File: config.mk
export PLATFORM = asap7
export DESIGN_NAME = seq_detect_prog
export DESIGN_NICKNAME = d
export VERILOG_FILES = /design/src/rtl/seq_det_pkg.sv /design/src/rtl/sat_counter.sv /design/src/rtl/seq_detect_prog.sv
export SDC_FILE = /design/constraint.sdc
export NUM_CORES = 1
export LEC_CHECK = 0
export ABC_AREA = 1
export BUFFER_PORTS_ARGS = -buffer_cell BUFx2_ASAP7_75t_R
export CAP_MARGIN = 30
export CELL_PAD_IN_SITES_DETAIL_PLACEMENT = 1
export CELL_PAD_IN_SITES_GLOBAL_PLACEMENT = 1
export CORE_ASPECT_RATIO = 1.25
export CORE_MARGIN = 0.5
export CORE_UTILIZATION = 40
export CORNER = BC
export CTS_CLUSTER_DIAMETER = 8
export DETAILED_ROUTE_END_ITERATION = 10
export PLACE_DENSITY_LB_ADDON = 0.1
export SLEW_MARGIN = 20
export SYNTH_ARGS = -nofsm -noshare
export SYNTH_HDL_FRONTEND = slang
export SYNTH_HIERARCHICAL = 1
export SYNTH_MINIMUM_KEEP_SIZE = 0
export SYNTH_SLANG_ARGS = --single-unit
File: constraint.sdc
# times in ps, capacitances in fF
create_clock -name clk -period 270 [get_ports clk]
set_input_delay 13.5 -clock clk [delete_from_list [all_inputs] [get_ports clk]]
set_output_delay 13.5 -clock clk [all_outputs]
set_load 1 [all_outputs]
File: src/rtl/seq_det_pkg.sv
// Shared constants and helpers for the programmable serial pattern detector.
// Width, length-clamp and compare-mask helpers are kept here so all users agree.
package seq_det_pkg;

   localparam logic [3:0] DEFAULT_PAT = 4'b1011;
   localparam logic       DEFAULT_OVL = 1'b0;

   function automatic int len_w(input int pat_w);
      return $clog2(pat_w + 1);
   endfunction

   // Zero or oversize lengths fall back to the full pattern width.
   function automatic int clamp_len(input int len, input int pat_w);
      return ((len == 0) || (len > pat_w)) ? pat_w : len;
   endfunction

   function automatic logic [31:0] mask(input int len);
      return (len >= 32) ? 32'hffff_ffff : ((32'd1 << len) - 32'd1);
   endfunction

endpackage

File: src/rtl/sat_counter.sv
// Saturating up-counter with synchronous clear; holds at all-ones instead of wrapping.
module sat_counter #(
   parameter int W = 8
) (
   input  logic         clk,
   input  logic         rst,
   input  logic         clr,
   input  logic         inc,
   output logic [W-1:0] q
);

   always_ff @(posedge clk) begin
      if (rst || clr) begin
         q <= '0;
      end else if (inc && (q != {W{1'b1}})) begin
         q <= q + W'(1);
      end
   end

endmodule

File: src/rtl/seq_detect_prog.sv
// Runtime-programmable serial bit-pattern detector with a registered match pulse,
// overlap/non-overlap modes and a saturating match counter.
module seq_detect_prog #(
   parameter int             PAT_W       = 4,
   parameter int             CNT_W       = 8,
   parameter logic [PAT_W-1:0] DEFAULT_PAT = PAT_W'(seq_det_pkg::DEFAULT_PAT),
   parameter logic           DEFAULT_OVL = seq_det_pkg::DEFAULT_OVL,
   parameter int             LEN_W       = seq_det_pkg::len_w(PAT_W)
) (
   input  logic             clk,
   input  logic             rst,
   input  logic             in_valid,
   input  logic             in_bit,
   input  logic             cfg_we,
   input  logic [PAT_W-1:0] cfg_pattern,
   input  logic [LEN_W-1:0] cfg_len,
   input  logic             cfg_overlap,
   input  logic             cnt_clr,
   output logic             match,
   output logic [CNT_W-1:0] match_cnt,
   output logic [LEN_W-1:0] fill
);

   import seq_det_pkg::*;

   logic [PAT_W-1:0] pat_q;
   logic [LEN_W-1:0] len_q;
   logic             ovl_q;
   logic [PAT_W-1:0] hist_q;
   logic [PAT_W-1:0] hist_n;
   logic [LEN_W-1:0] fill_n;
   logic [PAT_W-1:0] cmp_mask;
   logic             hit;

   always_comb begin
      hist_n   = {hist_q[PAT_W-2:0], in_bit};
      fill_n   = (fill == LEN_W'(PAT_W)) ? fill : fill + LEN_W'(1);
      cmp_mask = PAT_W'(mask(int'(len_q)));
      hit      = in_valid && !cfg_we && (fill_n >= len_q) &&
                 ((hist_n & cmp_mask) == (pat_q & cmp_mask));
   end

   always_ff @(posedge clk) begin
      if (rst) begin
         pat_q  <= DEFAULT_PAT;
         len_q  <= LEN_W'(PAT_W);
         ovl_q  <= DEFAULT_OVL;
         hist_q <= '0;
         fill   <= '0;
         match  <= 1'b0;
      end else if (cfg_we) begin
         pat_q  <= cfg_pattern;
         len_q  <= LEN_W'(clamp_len(int'(cfg_len), PAT_W));
         ovl_q  <= cfg_overlap;
         hist_q <= '0;
         fill   <= '0;
         match  <= 1'b0;
      end else if (in_valid) begin
         match <= hit;
         // Non-overlap restarts from empty so the next match needs len fresh bits.
         if (hit && !ovl_q) begin
            hist_q <= '0;
            fill   <= '0;
         end else begin
            hist_q <= hist_n;
            fill   <= fill_n;
         end
      end else begin
         match <= 1'b0;
      end
   end

   sat_counter #(.W(CNT_W)) u_match_cnt (
      .clk (clk),
      .rst (rst),
      .clr (cnt_clr),
      .inc (hit),
      .q   (match_cnt)
   );

endmodule

==> impl_metrics.json, run 1 <==
{
  "status": "finished with violations",
  "violations": "negative hold slack",
  "grt_max_degree": 13,
  "ctsHtreeMaxLevel": 1,
  "drt_iter0_drc": 10,
  "max_freq_ghz": 4.281,
  "multiInputGateArea_sq_um": 12.42,
  "slowest_delay_ps": 72,
  "core_sq_um": 50.32,
  "whs_ps": -0.6383,
  "grt_pass1_vias": 1479,
  "die_w_um": 7.482,
  "ant_nets": 0,
  "drt-total-wl_um": 370,
  "cts.sinks": 23,
  "fin_ws_ps": 36.42,
  "r2r-start": "len_q[2]",
  "postCtsResizedCells": 0,
  "setup_viol": 0,
  "nets": 220,
  "crit_slowest_cell": "DFFHQNx1",
  "drc": 0,
  "synth_warnings": 33,
  "power.density_nw_per_um2": 9361,
  "place.detailed.hpwl_um": 309.9,
  "io_buffers": 25,
  "crit_required_ps": 301,
  "cts.path.max_buffers": 2,
  "postSynthCellCount": 165,
  "r2r_setup_slack_ps": 36,
  "critPathKind": "reg2reg",
  "min_period_ps": 233.6,
  "first_pass_iters": 2,
  "fillCellCount": 382,
  "ys_top_cells_by_count": "INVx1, DFFHQNx1, NAND2x1, NOR2x1, AOI21x1",
  "hold_class": "in2reg",
  "final_area_sq_um": 25.52,
  "synth.distinct_cells": 33,
  "async_flop_share_pct": 0,
  "ff2ff_path_depth": 10,
  "netSwitchingPower_mw": 0.06895,
  "cp-end-kind": "register",
  "maxCapViolCount": 0,
  "wl_m2_um": 132,
  "gr-total-overflow": 0,
  "placed_area_sq_um": 24.13,
  "cts_made_buffers": 3,
  "ir_drop_mv": 1.895,
  "worstPathArrival_ps": 265,
  "grt_pass1_wl_um": 645,
  "finalHoldViolations": 1,
  "synth.area.top_cells": "DFFHQNx1, AOI21x1, OAI21x1",
  "routed.top_layer": "M5",
  "seqCellArea_sq_um": 6.707,
  "cts_tree": "done",
  "critPathBufInv": 1,
  "syn_area_sq_um": 21.01,
  "reg2reg_to": "u_match_cnt/q[2]",
  "max-slew-margin-rel_pct": 75.59,
  "synth_nets": 179,
  "cts_hold_buf": 15,
  "wl_per_cell_um": 1.407,
  "tightest_slew_ps": 78.10,
  "synth.avg_cell_area_sq_um": 0.1273,
  "place_congestion": 0.5056,
  "vias": 1415,
  "clock_tree.root_cell": "BUFx2",
  "routed-wl-m4_um": 12,
  "viasPerCell": 5.380,
  "cp-endpoint": "u_match_cnt/q[2]",
  "ioPinCount": 26,
  "rsz0062_at_grt": "no",
  "grt_use_total_pct": 7.599,
  "dieArea_sq_um": 68.11,
  "slew_violations": 0,
  "critical_path.startpoint_type": "register",
  "ys_ff_latch": 23,
  "path_depth": 10,
  "initial_core_util_pct": 41.76,
  "skew_ps": 3.180,
  "comb_power_share_pct": 17.3,
  "synthFlopType": "DFFHQNx1",
  "clk_pin_slew_ps": 30,
  "startpoint": "len_q[2]",
  "path_max_fanout": 8,
  "wl_m3_um": 209,
  "die_h_um": 9.103,
  "n_antenna_cell": 0,
  "dp_slack_ps": 32.31,
  "seqPwrFrac_pct": 57.2,
  "synth_seq_area_share_pct": 31.92,
  "power_frac_clock_pct": 25.5,
  "clock_latency_ps": 37,
  "p_leak_nw": 14.86,
  "rows": 29,
  "drive_gt1_share_pct": 40.00,
  "finalSetupTns_ps": 0,
  "synth_top_area_cell": "DFFHQNx1",
  "area_delta_synth_final_pct": 21.44,
  "min_period_over_period_pct": 86.51,
  "synth_most_common_cell": "INVx1",
  "cts_setup_buffers": 0,
  "p_int_mw": 0.1699,
  "cpLargestDelayFamily": "simple AND/OR/NAND/NOR gates",
  "worstPathCellList": "NAND3x1 -> NAND2x1 -> NAND3x2 -> NOR2x2 -> NAND2x2 -> INVx4 -> NAND2x1 -> NOR2x1 -> AO21x1 -> NOR2x1",
  "p_sw_share_pct": 28.87,
  "synth_top_area_share_pct": 31.92
}
==> power groups by stage <==
stage | Sequential (mW) | Clock (mW) | Combinational, mW
floorplan | 0.139 | 0 | 0.0318
global placement | 0.142 | 0 | 0.0364
detailed placement | 0.142 | 0 | 0.0368
CTS | 0.137 | 0.0622 | 0.0416
global route | 0.137 | 0.0652 | 0.0435
finish | 0.137 | 0.0610 | 0.0412
==> logic make-up (layout without fill, tap and decap cells) <==
family / after synthesis / count (layout) / synth area share, %
flip-flops: 23 / 23 / 31.92
buffers and inverters: 35 / 75 / 8.952
AND/OR/NAND/NOR: 57 / 57 / 29.77
XOR/XNOR: 6 / 6 / 4.719
AO/OA/AOI/OAI: 44 / 44 / 24.64
==> final cells by class <==
class                      instances  area share [%]
inverter                          31           5.829
tap                               58           6.629
sequential                        23           26.29
clock buffer                       4           1.143
timing repair buffer              40           11.43
multi-input combinational        107           48.69
==> registers in the layout (all words and copies together), names as in the netlist <==
name,count
ovl_q,1
match,1
u_match_cnt/q,8
len_q,3
pat_q,4
fill,3
hist_q,3
==> worst min-delay path by stage <==
stage                   start  cells after the start          endpoint  slack, ps
2_1_floorplan  cfg_pattern[0]                      2          pat_q[0]         15
3_3_place_gp   cfg_pattern[0]                      3          pat_q[0]         27
3_5_place_dp   cfg_pattern[1]                      3          pat_q[1]         27
4_1_cts               cnt_clr                      4  u_match_cnt/q[6]        0.2
5_1_grt                in_bit                      4         hist_q[0]        0.4
6_report              cnt_clr                      4  u_match_cnt/q[6]       -0.6
==> cell usage in the layout, fill, tap and decap left out, types with 5 or more instances in the layout <==
| cell | netlist | layout |
|---|---|---|
| AND2x2 | 5 | 5 |
| AO21x1 | 6 | 6 |
| AOI21x1 | 13 | 13 |
| BUFx2 | 1 | 44 |
| DFFHQNx1 | 23 | 23 |
| INVx1 | 26 | 26 |
| NAND2x1 | 14 | 14 |
| NAND2x2 | 6 | 6 |
| NOR2x1 | 14 | 14 |
| NOR2x2 | 7 | 7 |
| OAI21x1 | 12 | 12 |
==> worst reg2reg max path, stage by stage, from the launching register on <==
cell	delay, ps
DFFHQNx1	72
NAND3x1	30
NAND2x1	14
NAND3x2	13
NOR2x2	10
NAND2x2	20
INVx4	14
NAND2x1	18
NOR2x1	12
AO21x1	18
NOR2x1	7
==> stage by stage <==
step	hold WS [ps]	power (mW)	std cells	utilization, %
after floorplan	14.52	0.1712	165	-
after global placement	27.07	0.1780	244	47.96
after detailed placement	27.47	0.1785	244	47.96
after CTS	0.1647	0.2404	263	50.71
after global routing	0.3809	0.2457	263	50.71
final	-0.6383	0.2388	263	50.71
==> metal layers <==
metal / vias to the layer above / global-route usage [%]
M1: 599 / -
M2: 762 / 13.92
M7: - / 0
M3: 35 / 18.08
M5: 0 / 2.931
M6: 0 / 0
M4: 19 / 1.568
(Power assumes the default switching activity.)
==> inputs of run 2 (changes only) <==
==> constraint.sdc (replaced) <==
# times in ps, capacitances in fF
create_clock -name clk -period 300 [get_ports clk]
set_input_delay 15 -clock clk [delete_from_list [all_inputs] [get_ports clk]]
set_output_delay 15 -clock clk [all_outputs]
set_load 1 [all_outputs]
==> impl_metrics.json, run 2 (synthesis results as in run 1) <==
{
  "placed_area_sq_um": 24.13,
  "r2r_setup_slack_ps": 63,
  "vias": 1394,
  "slowest_delay_ps": 72,
  "grt.busiest_layer": "M3",
  "cts.path.max_buffers": 2,
  "path_max_fanout": 8,
  "p_leak_nw": 14.99,
  "rows": 29,
  "drt-total-wl_um": 371,
  "wl_per_cell_um": 1.416,
  "wl_m3_um": 217,
  "drc": 0,
  "rsz0062_at_grt": "no",
  "holdPathStages": 3,
  "power_mw": 0.2350,
  "routed-wl-m4_um": 12,
  "skew_ps": 3.071,
  "fillCellCount": 370,
  "grt_pass1_vias": 1466,
  "wl_m2_um": 126,
  "hold_class": "in2reg",
  "whs_endpoint": "len_q[1]",
  "p_int_mw": 0.1712,
  "io_buffers": 25,
  "largest_reg_flops": 8,
  "setup_viol": 0,
  "die_h_um": 9.103,
  "max-slew-margin-rel_pct": 75.33,
  "layout.cells.most_common": "BUFx2",
  "clock_latency_ps": 37,
  "nets": 219,
  "initial_core_util_pct": 41.76,
  "cts.sinks": 23,
  "n_antenna_cell": 0,
  "top_register": "u_match_cnt/q",
  "drive_gt1_share_pct": 39.71,
  "place.detailed.hpwl_um": 311.8,
  "core_sq_um": 50.32,
  "ioPinCount": 26,
  "grtUsagem4_pct": 1.568,
  "comb_power_share_pct": 15.7,
  "first_pass_iters": 3,
  "crit_required_ps": 329,
  "cp-end-kind": "register",
  "maxCapViolCount": 0,
  "ant_nets": 0,
  "min_period_ps": 236.7,
  "grt_max_degree": 14,
  "power_frac_clock_pct": 32.0,
  "die_w_um": 7.482,
  "ir_drop_mv": 1.535,
  "layout.cells.non_filler": 262,
  "gr-total-overflow": 0,
  "place_inst": 244,
  "viasPerCell": 5.321,
  "area_delta_synth_final_pct": 21.86,
  "tightest_slew_ps": 78.96,
  "crit_slowest_cell": "DFFHQNx1",
  "grtUsagem3_pct": 18.47,
  "min_period_over_period_pct": 78.89,
  "clock_tree.root_cell": "BUFx2",
  "cts_tree": "done",
  "ctsHtreeMaxLevel": 1,
  "place_congestion": 0.5056,
  "grt_util_m2_pct": 12.99,
  "reg2reg_to": "u_match_cnt/q[2]",
  "final_cell_mix": "BUFx2, INVx1, DFFHQNx1",
  "critPathKind": "reg2reg",
  "finalSetupTns_ps": 0,
  "multiInputGateArea_sq_um": 12.42,
  "min_from": "cfg_len[2]",
  "dieArea_sq_um": 68.11,
  "power.density_nw_per_um2": 9181,
  "worstPathCellList": "NAND3x1 -> NAND2x1 -> NAND3x2 -> NOR2x2 -> NAND2x2 -> INVx4 -> NAND2x1 -> NOR2x1 -> AO21x1 -> NOR2x1",
  "p_sw_share_pct": 27.14,
  "cts_made_buffers": 3,
  "critical_path.startpoint_type": "register",
  "largestRegisters": "u_match_cnt/q (8), pat_q (4)",
  "seqPwrFrac_pct": 52.3,
  "clk_pin_slew_ps": 31,
  "grt_pass1_wl_um": 630,
  "finalHoldViolations": 0,
  "dp_slack_ps": 63.41,
  "status": "finished clean",
  "final_area_sq_um": 25.60,
  "r2r-start": "len_q[2]",
  "netSwitchingPower_mw": 0.06379,
  "drt_iter0_drc": 12,
  "max_freq_ghz": 4.225,
  "slew_violations": 0,
  "grt_use_total_pct": 7.534,
  "seqCellArea_sq_um": 6.707,
  "fin_ws_ps": 63.33,
  "ff2ff_path_depth": 10,
  "worstPathArrival_ps": 266
}
==> run 2: area by class of cell <==
type / count / area share, %
clock buffer: 4 / 1.765
tap: 58 / 6.606
multi-input combinational: 107 / 48.52
timing repair buffer: 39 / 11.10
inverter: 31 / 5.809
sequential: 23 / 26.20
==> run 2: repair_timing <==
action,4_1_cts,5_1_grt
setup endpoints to repair,0,0
setup buffers,0,0
gates resized for setup,0,0
endpoints found under the hold margin,8,0
hold buffers,14,0
==> run 2: per-stage QoR <==
step | utilization, % | hold WS, ps
after floorplan | - | 16.02
after global placement | 47.96 | 28.57
after detailed placement | 47.96 | 29.13
after CTS | 50.88 | 1.136
after global routing | 50.88 | 0.04340
final | 50.88 | 1.035
==> run 2: worst max path at each step <==
stage / startpoint / endpoint / slack [ps]
after floorplan: fill[0] / u_match_cnt/q[2] / 77
after global placement: len_q[2] / u_match_cnt/q[2] / 68
after detailed placement: len_q[2] / u_match_cnt/q[2] / 63
after CTS: len_q[2] / u_match_cnt/q[2] / 65
after global routing: len_q[2] / u_match_cnt/q[2] / 55
final: len_q[2] / u_match_cnt/q[2] / 63
==> run 2: power by group through the flow <==
stage                     logic [mW]  registers (mW)  clock network, mW
after floorplan               0.0286           0.125                  0
after global placement        0.0328           0.127                  0
after detailed placement      0.0332           0.128                  0
after CTS                     0.0372           0.123             0.0765
after global routing          0.0388           0.123             0.0792
final                         0.0369           0.123             0.0752
==> run 2: worst max-delay path, delay by kind of cell (launching register included) <==
family | cells | cell delay (ps)
AOI/OAI and AO/OA | 1 | 18
buffers and inverters | 1 | 13
DFF | 1 | 72
and+or+nand+nor | 8 | 123
==> run 2: layer usage <==
metal  vias up  part of all wire (%)
M2         741                    34
M5           0                   4.0
M6           0                     0
M3          37                    58
M1         597                     -
M4          19                   3.2
M7           -                     0
==> inputs of run 3 (changes only) <==
--- a/config.mk
+++ b/config.mk
@@ -5,7 +5,7 @@
 export SDC_FILE = /design/constraint.sdc
 export NUM_CORES = 1
 export LEC_CHECK = 0
-export ABC_AREA = 1
+export ABC_AREA = 0
 export BUFFER_PORTS_ARGS = -buffer_cell BUFx2_ASAP7_75t_R
 export CAP_MARGIN = 30
 export CELL_PAD_IN_SITES_DETAIL_PLACEMENT = 1
==> constraint.sdc (replaced) <==
# times in ps, capacitances in fF
create_clock -name clk -period 240 [get_ports clk]
set_input_delay 12 -clock clk [delete_from_list [all_inputs] [get_ports clk]]
set_output_delay 12 -clock clk [all_outputs]
set_load 1 [all_outputs]
==> impl_metrics.json, run 3 <==
{
  "wl_m2_um": 121,
  "drt-total-wl_um": 332,
  "max_freq_ghz": 4.383,
  "grt_use_total_pct": 7.660,
  "hold_class": "in2reg",
  "critPathKind": "reg2reg",
  "ys_top_cells_by_count": "DFFHQNx1, INVx1, AND3x1, AO21x1",
  "routed.top_layer": "M5",
  "drive_gt1_share_pct": 46.24,
  "initial_core_util_pct": 41.62,
  "grt_max_degree": 14,
  "synth.area.top_cells": "DFFHQNx1, AND3x1, INVx1",
  "cts_made_buffers": 3,
  "synth.distinct_cells": 33,
  "p_leak_nw": 13.20,
  "min_period_over_period_pct": 95.06,
  "die_h_um": 8.470,
  "rows": 27,
  "postCtsResizedCells": 0,
  "p_sw_share_pct": 25.58,
  "min_period_ps": 228.2,
  "synth_compound_area_share_pct": 25.88,
  "synth-xor-area-share_pct": 4.490,
  "comb_power_share_pct": 14.8,
  "netSwitchingPower_mw": 0.06553,
  "postSynthCellCount": 136,
  "maxCapViolCount": 0,
  "p_int_mw": 0.1906,
  "startpoint": "fill[0]",
  "r2r_setup_slack_ps": 12,
  "synth_top_area_share_pct": 37.55,
  "whs_ps": 1.249,
  "path_max_fanout": 7,
  "drt_iter0_drc": 14,
  "post-route-util_pct": 51.17,
  "wl_m3_um": 179,
  "cts.path.max_buffers": 2,
  "setup_viol": 0,
  "core_sq_um": 42.91,
  "slew_violations": 0,
  "synth_comb_area_leader": "compound AO/OA/AOI/OAI gates",
  "skew_ps": 2.588,
  "async_flop_share_pct": 0,
  "viasPerCell": 5.643,
  "clock_tree.root_cell": "BUFx2",
  "finalSetupTns_ps": 0,
  "placed_area_sq_um": 20.86,
  "max-slew-margin-rel_pct": 81.64,
  "synth_seq_area_share_pct": 37.55,
  "area_delta_synth_final_pct": 22.94,
  "synth_nets": 150,
  "dieArea_sq_um": 59.09,
  "top_register": "u_match_cnt/q",
  "place_congestion": 0.5027,
  "ir_drop_mv": 4.074,
  "largest_reg_flops": 8,
  "synth_top_area_cell": "DFFHQNx1",
  "routed-wl-m4_um": 14,
  "tightest_slew_ps": 58.76,
  "worstPathArrival_ps": 264,
  "vias": 1281,
  "syn_area_sq_um": 17.86,
  "yosys.area_share.adder_pct": 0,
  "finalHoldViolations": 0,
  "synth_most_common_cell": "DFFHQNx1",
  "nets": 188,
  "final_area_sq_um": 21.96,
  "place.detailed.hpwl_um": 263.2,
  "ioPinCount": 26,
  "synthSimpleGateAreaFrac_pct": 22.45,
  "grt_pass1_wl_um": 558,
  "synth_warnings": 33,
  "ctsHtreeMaxLevel": 1,
  "final_cell_mix": "BUFx2, DFFHQNx1, INVx1",
  "cp-end-kind": "register",
  "status": "finished clean",
  "ant_nets": 0,
  "fillCellCount": 319,
  "seqPwrFrac_pct": 59.2,
  "layout.cells.most_common": "BUFx2",
  "min_from": "rst",
  "clock_latency_ps": 35,
  "r2r-start": "fill[0]",
  "gr-total-overflow": 0,
  "drc": 0,
  "n_antenna_cell": 0,
  "crit_required_ps": 276,
  "cts_setup_buffers": 0,
  "cts.sinks": 23,
  "power_frac_clock_pct": 26.0,
  "synthFlopType": "DFFHQNx1",
  "largestRegisters": "u_match_cnt/q (8), pat_q (4)",
  "io_buffers": 25,
  "clk_pin_slew_ps": 28,
  "first_pass_iters": 4,
  "grt_pass1_vias": 1320,
  "critical_path.startpoint_type": "register",
  "power.density_nw_per_um2": 11670,
  "die_w_um": 6.976,
  "wl_per_cell_um": 1.463,
  "cts_tree": "done",
  "synth.avg_cell_area_sq_um": 0.1313,
  "ys_ff_latch": 23,
  "rsz0062_at_grt": "no"
}
## run 3: area by class of cell
| cell class | count | area, sq um | share of cell area (%) |
|---|---|---|---|
| timing repair buffer | 40 | 2.974 | 13.55 |
| sequential | 23 | 6.707 | 30.54 |
| multi-input combinational | 85 | 9.433 | 42.96 |
| clock buffer | 4 | 0.2916 | 1.328 |
| tap | 54 | 1.575 | 7.171 |
| inverter | 21 | 0.9769 | 4.449 |
## run 3: critical path, stage by stage (launching register included)
cell and delay, ps:
DFFHQNx1 62, OAI21x1 22, AO31x2 22, NAND3x2 9, AOI21x1 12, INVx1 11, OR4x2 40, OR3x1 26
OA211x2 24
## run 3: final timing paths
kind | endpoint | depth (start not counted)
worst max-delay path | u_match_cnt/q[6] | 8
worst min-delay path | u_match_cnt/q[7] | 3
worst max register to register | u_match_cnt/q[6] | 8
worst min register to register | u_match_cnt/q[4] | 1
## run 3: stage by stage
stage	worst slack [ps]	std cells	total power, mW
after detailed placement	8.407	212	0.1915
final	11.85	227	0.2561
after floorplan	16.77	136	0.1835
after CTS	12.19	224	0.2570
after global routing	3.544	227	0.2636
after global placement	11.30	212	0.1910
## run 3: what timing repair did
action / in CTS / in global routing
endpoints found under the hold margin: 9 / 3
hold buffers: 8 / 3
setup endpoints to repair: 0 / 0
## run 3: cells by family (layout without fill, tap and decap cells)
group | after synthesis | in the layout
buf+inv | 28 | 65
xor+xnor | 5 | 5
compound gates | 38 | 38
flops | 23 | 23
simple gates | 42 | 42
## run 3: power groups by stage
stage                     Clock (mW)  Combinational, mW  Sequential (mW)
after global routing          0.0719             0.0397            0.152
after CTS                     0.0683             0.0371            0.152
after global placement             0             0.0338            0.157
after floorplan                    0             0.0274            0.156
after detailed placement           0             0.0342            0.157
final                         0.0667             0.0379            0.152
## run 3: routing by layer
layer  global-route usage (%)  vias up
M7                          0        -
M6                          0        0
M5                      3.653        0
M4                      2.123       19
M3                      17.16       38
M2                      14.04      679
M1                          -      545
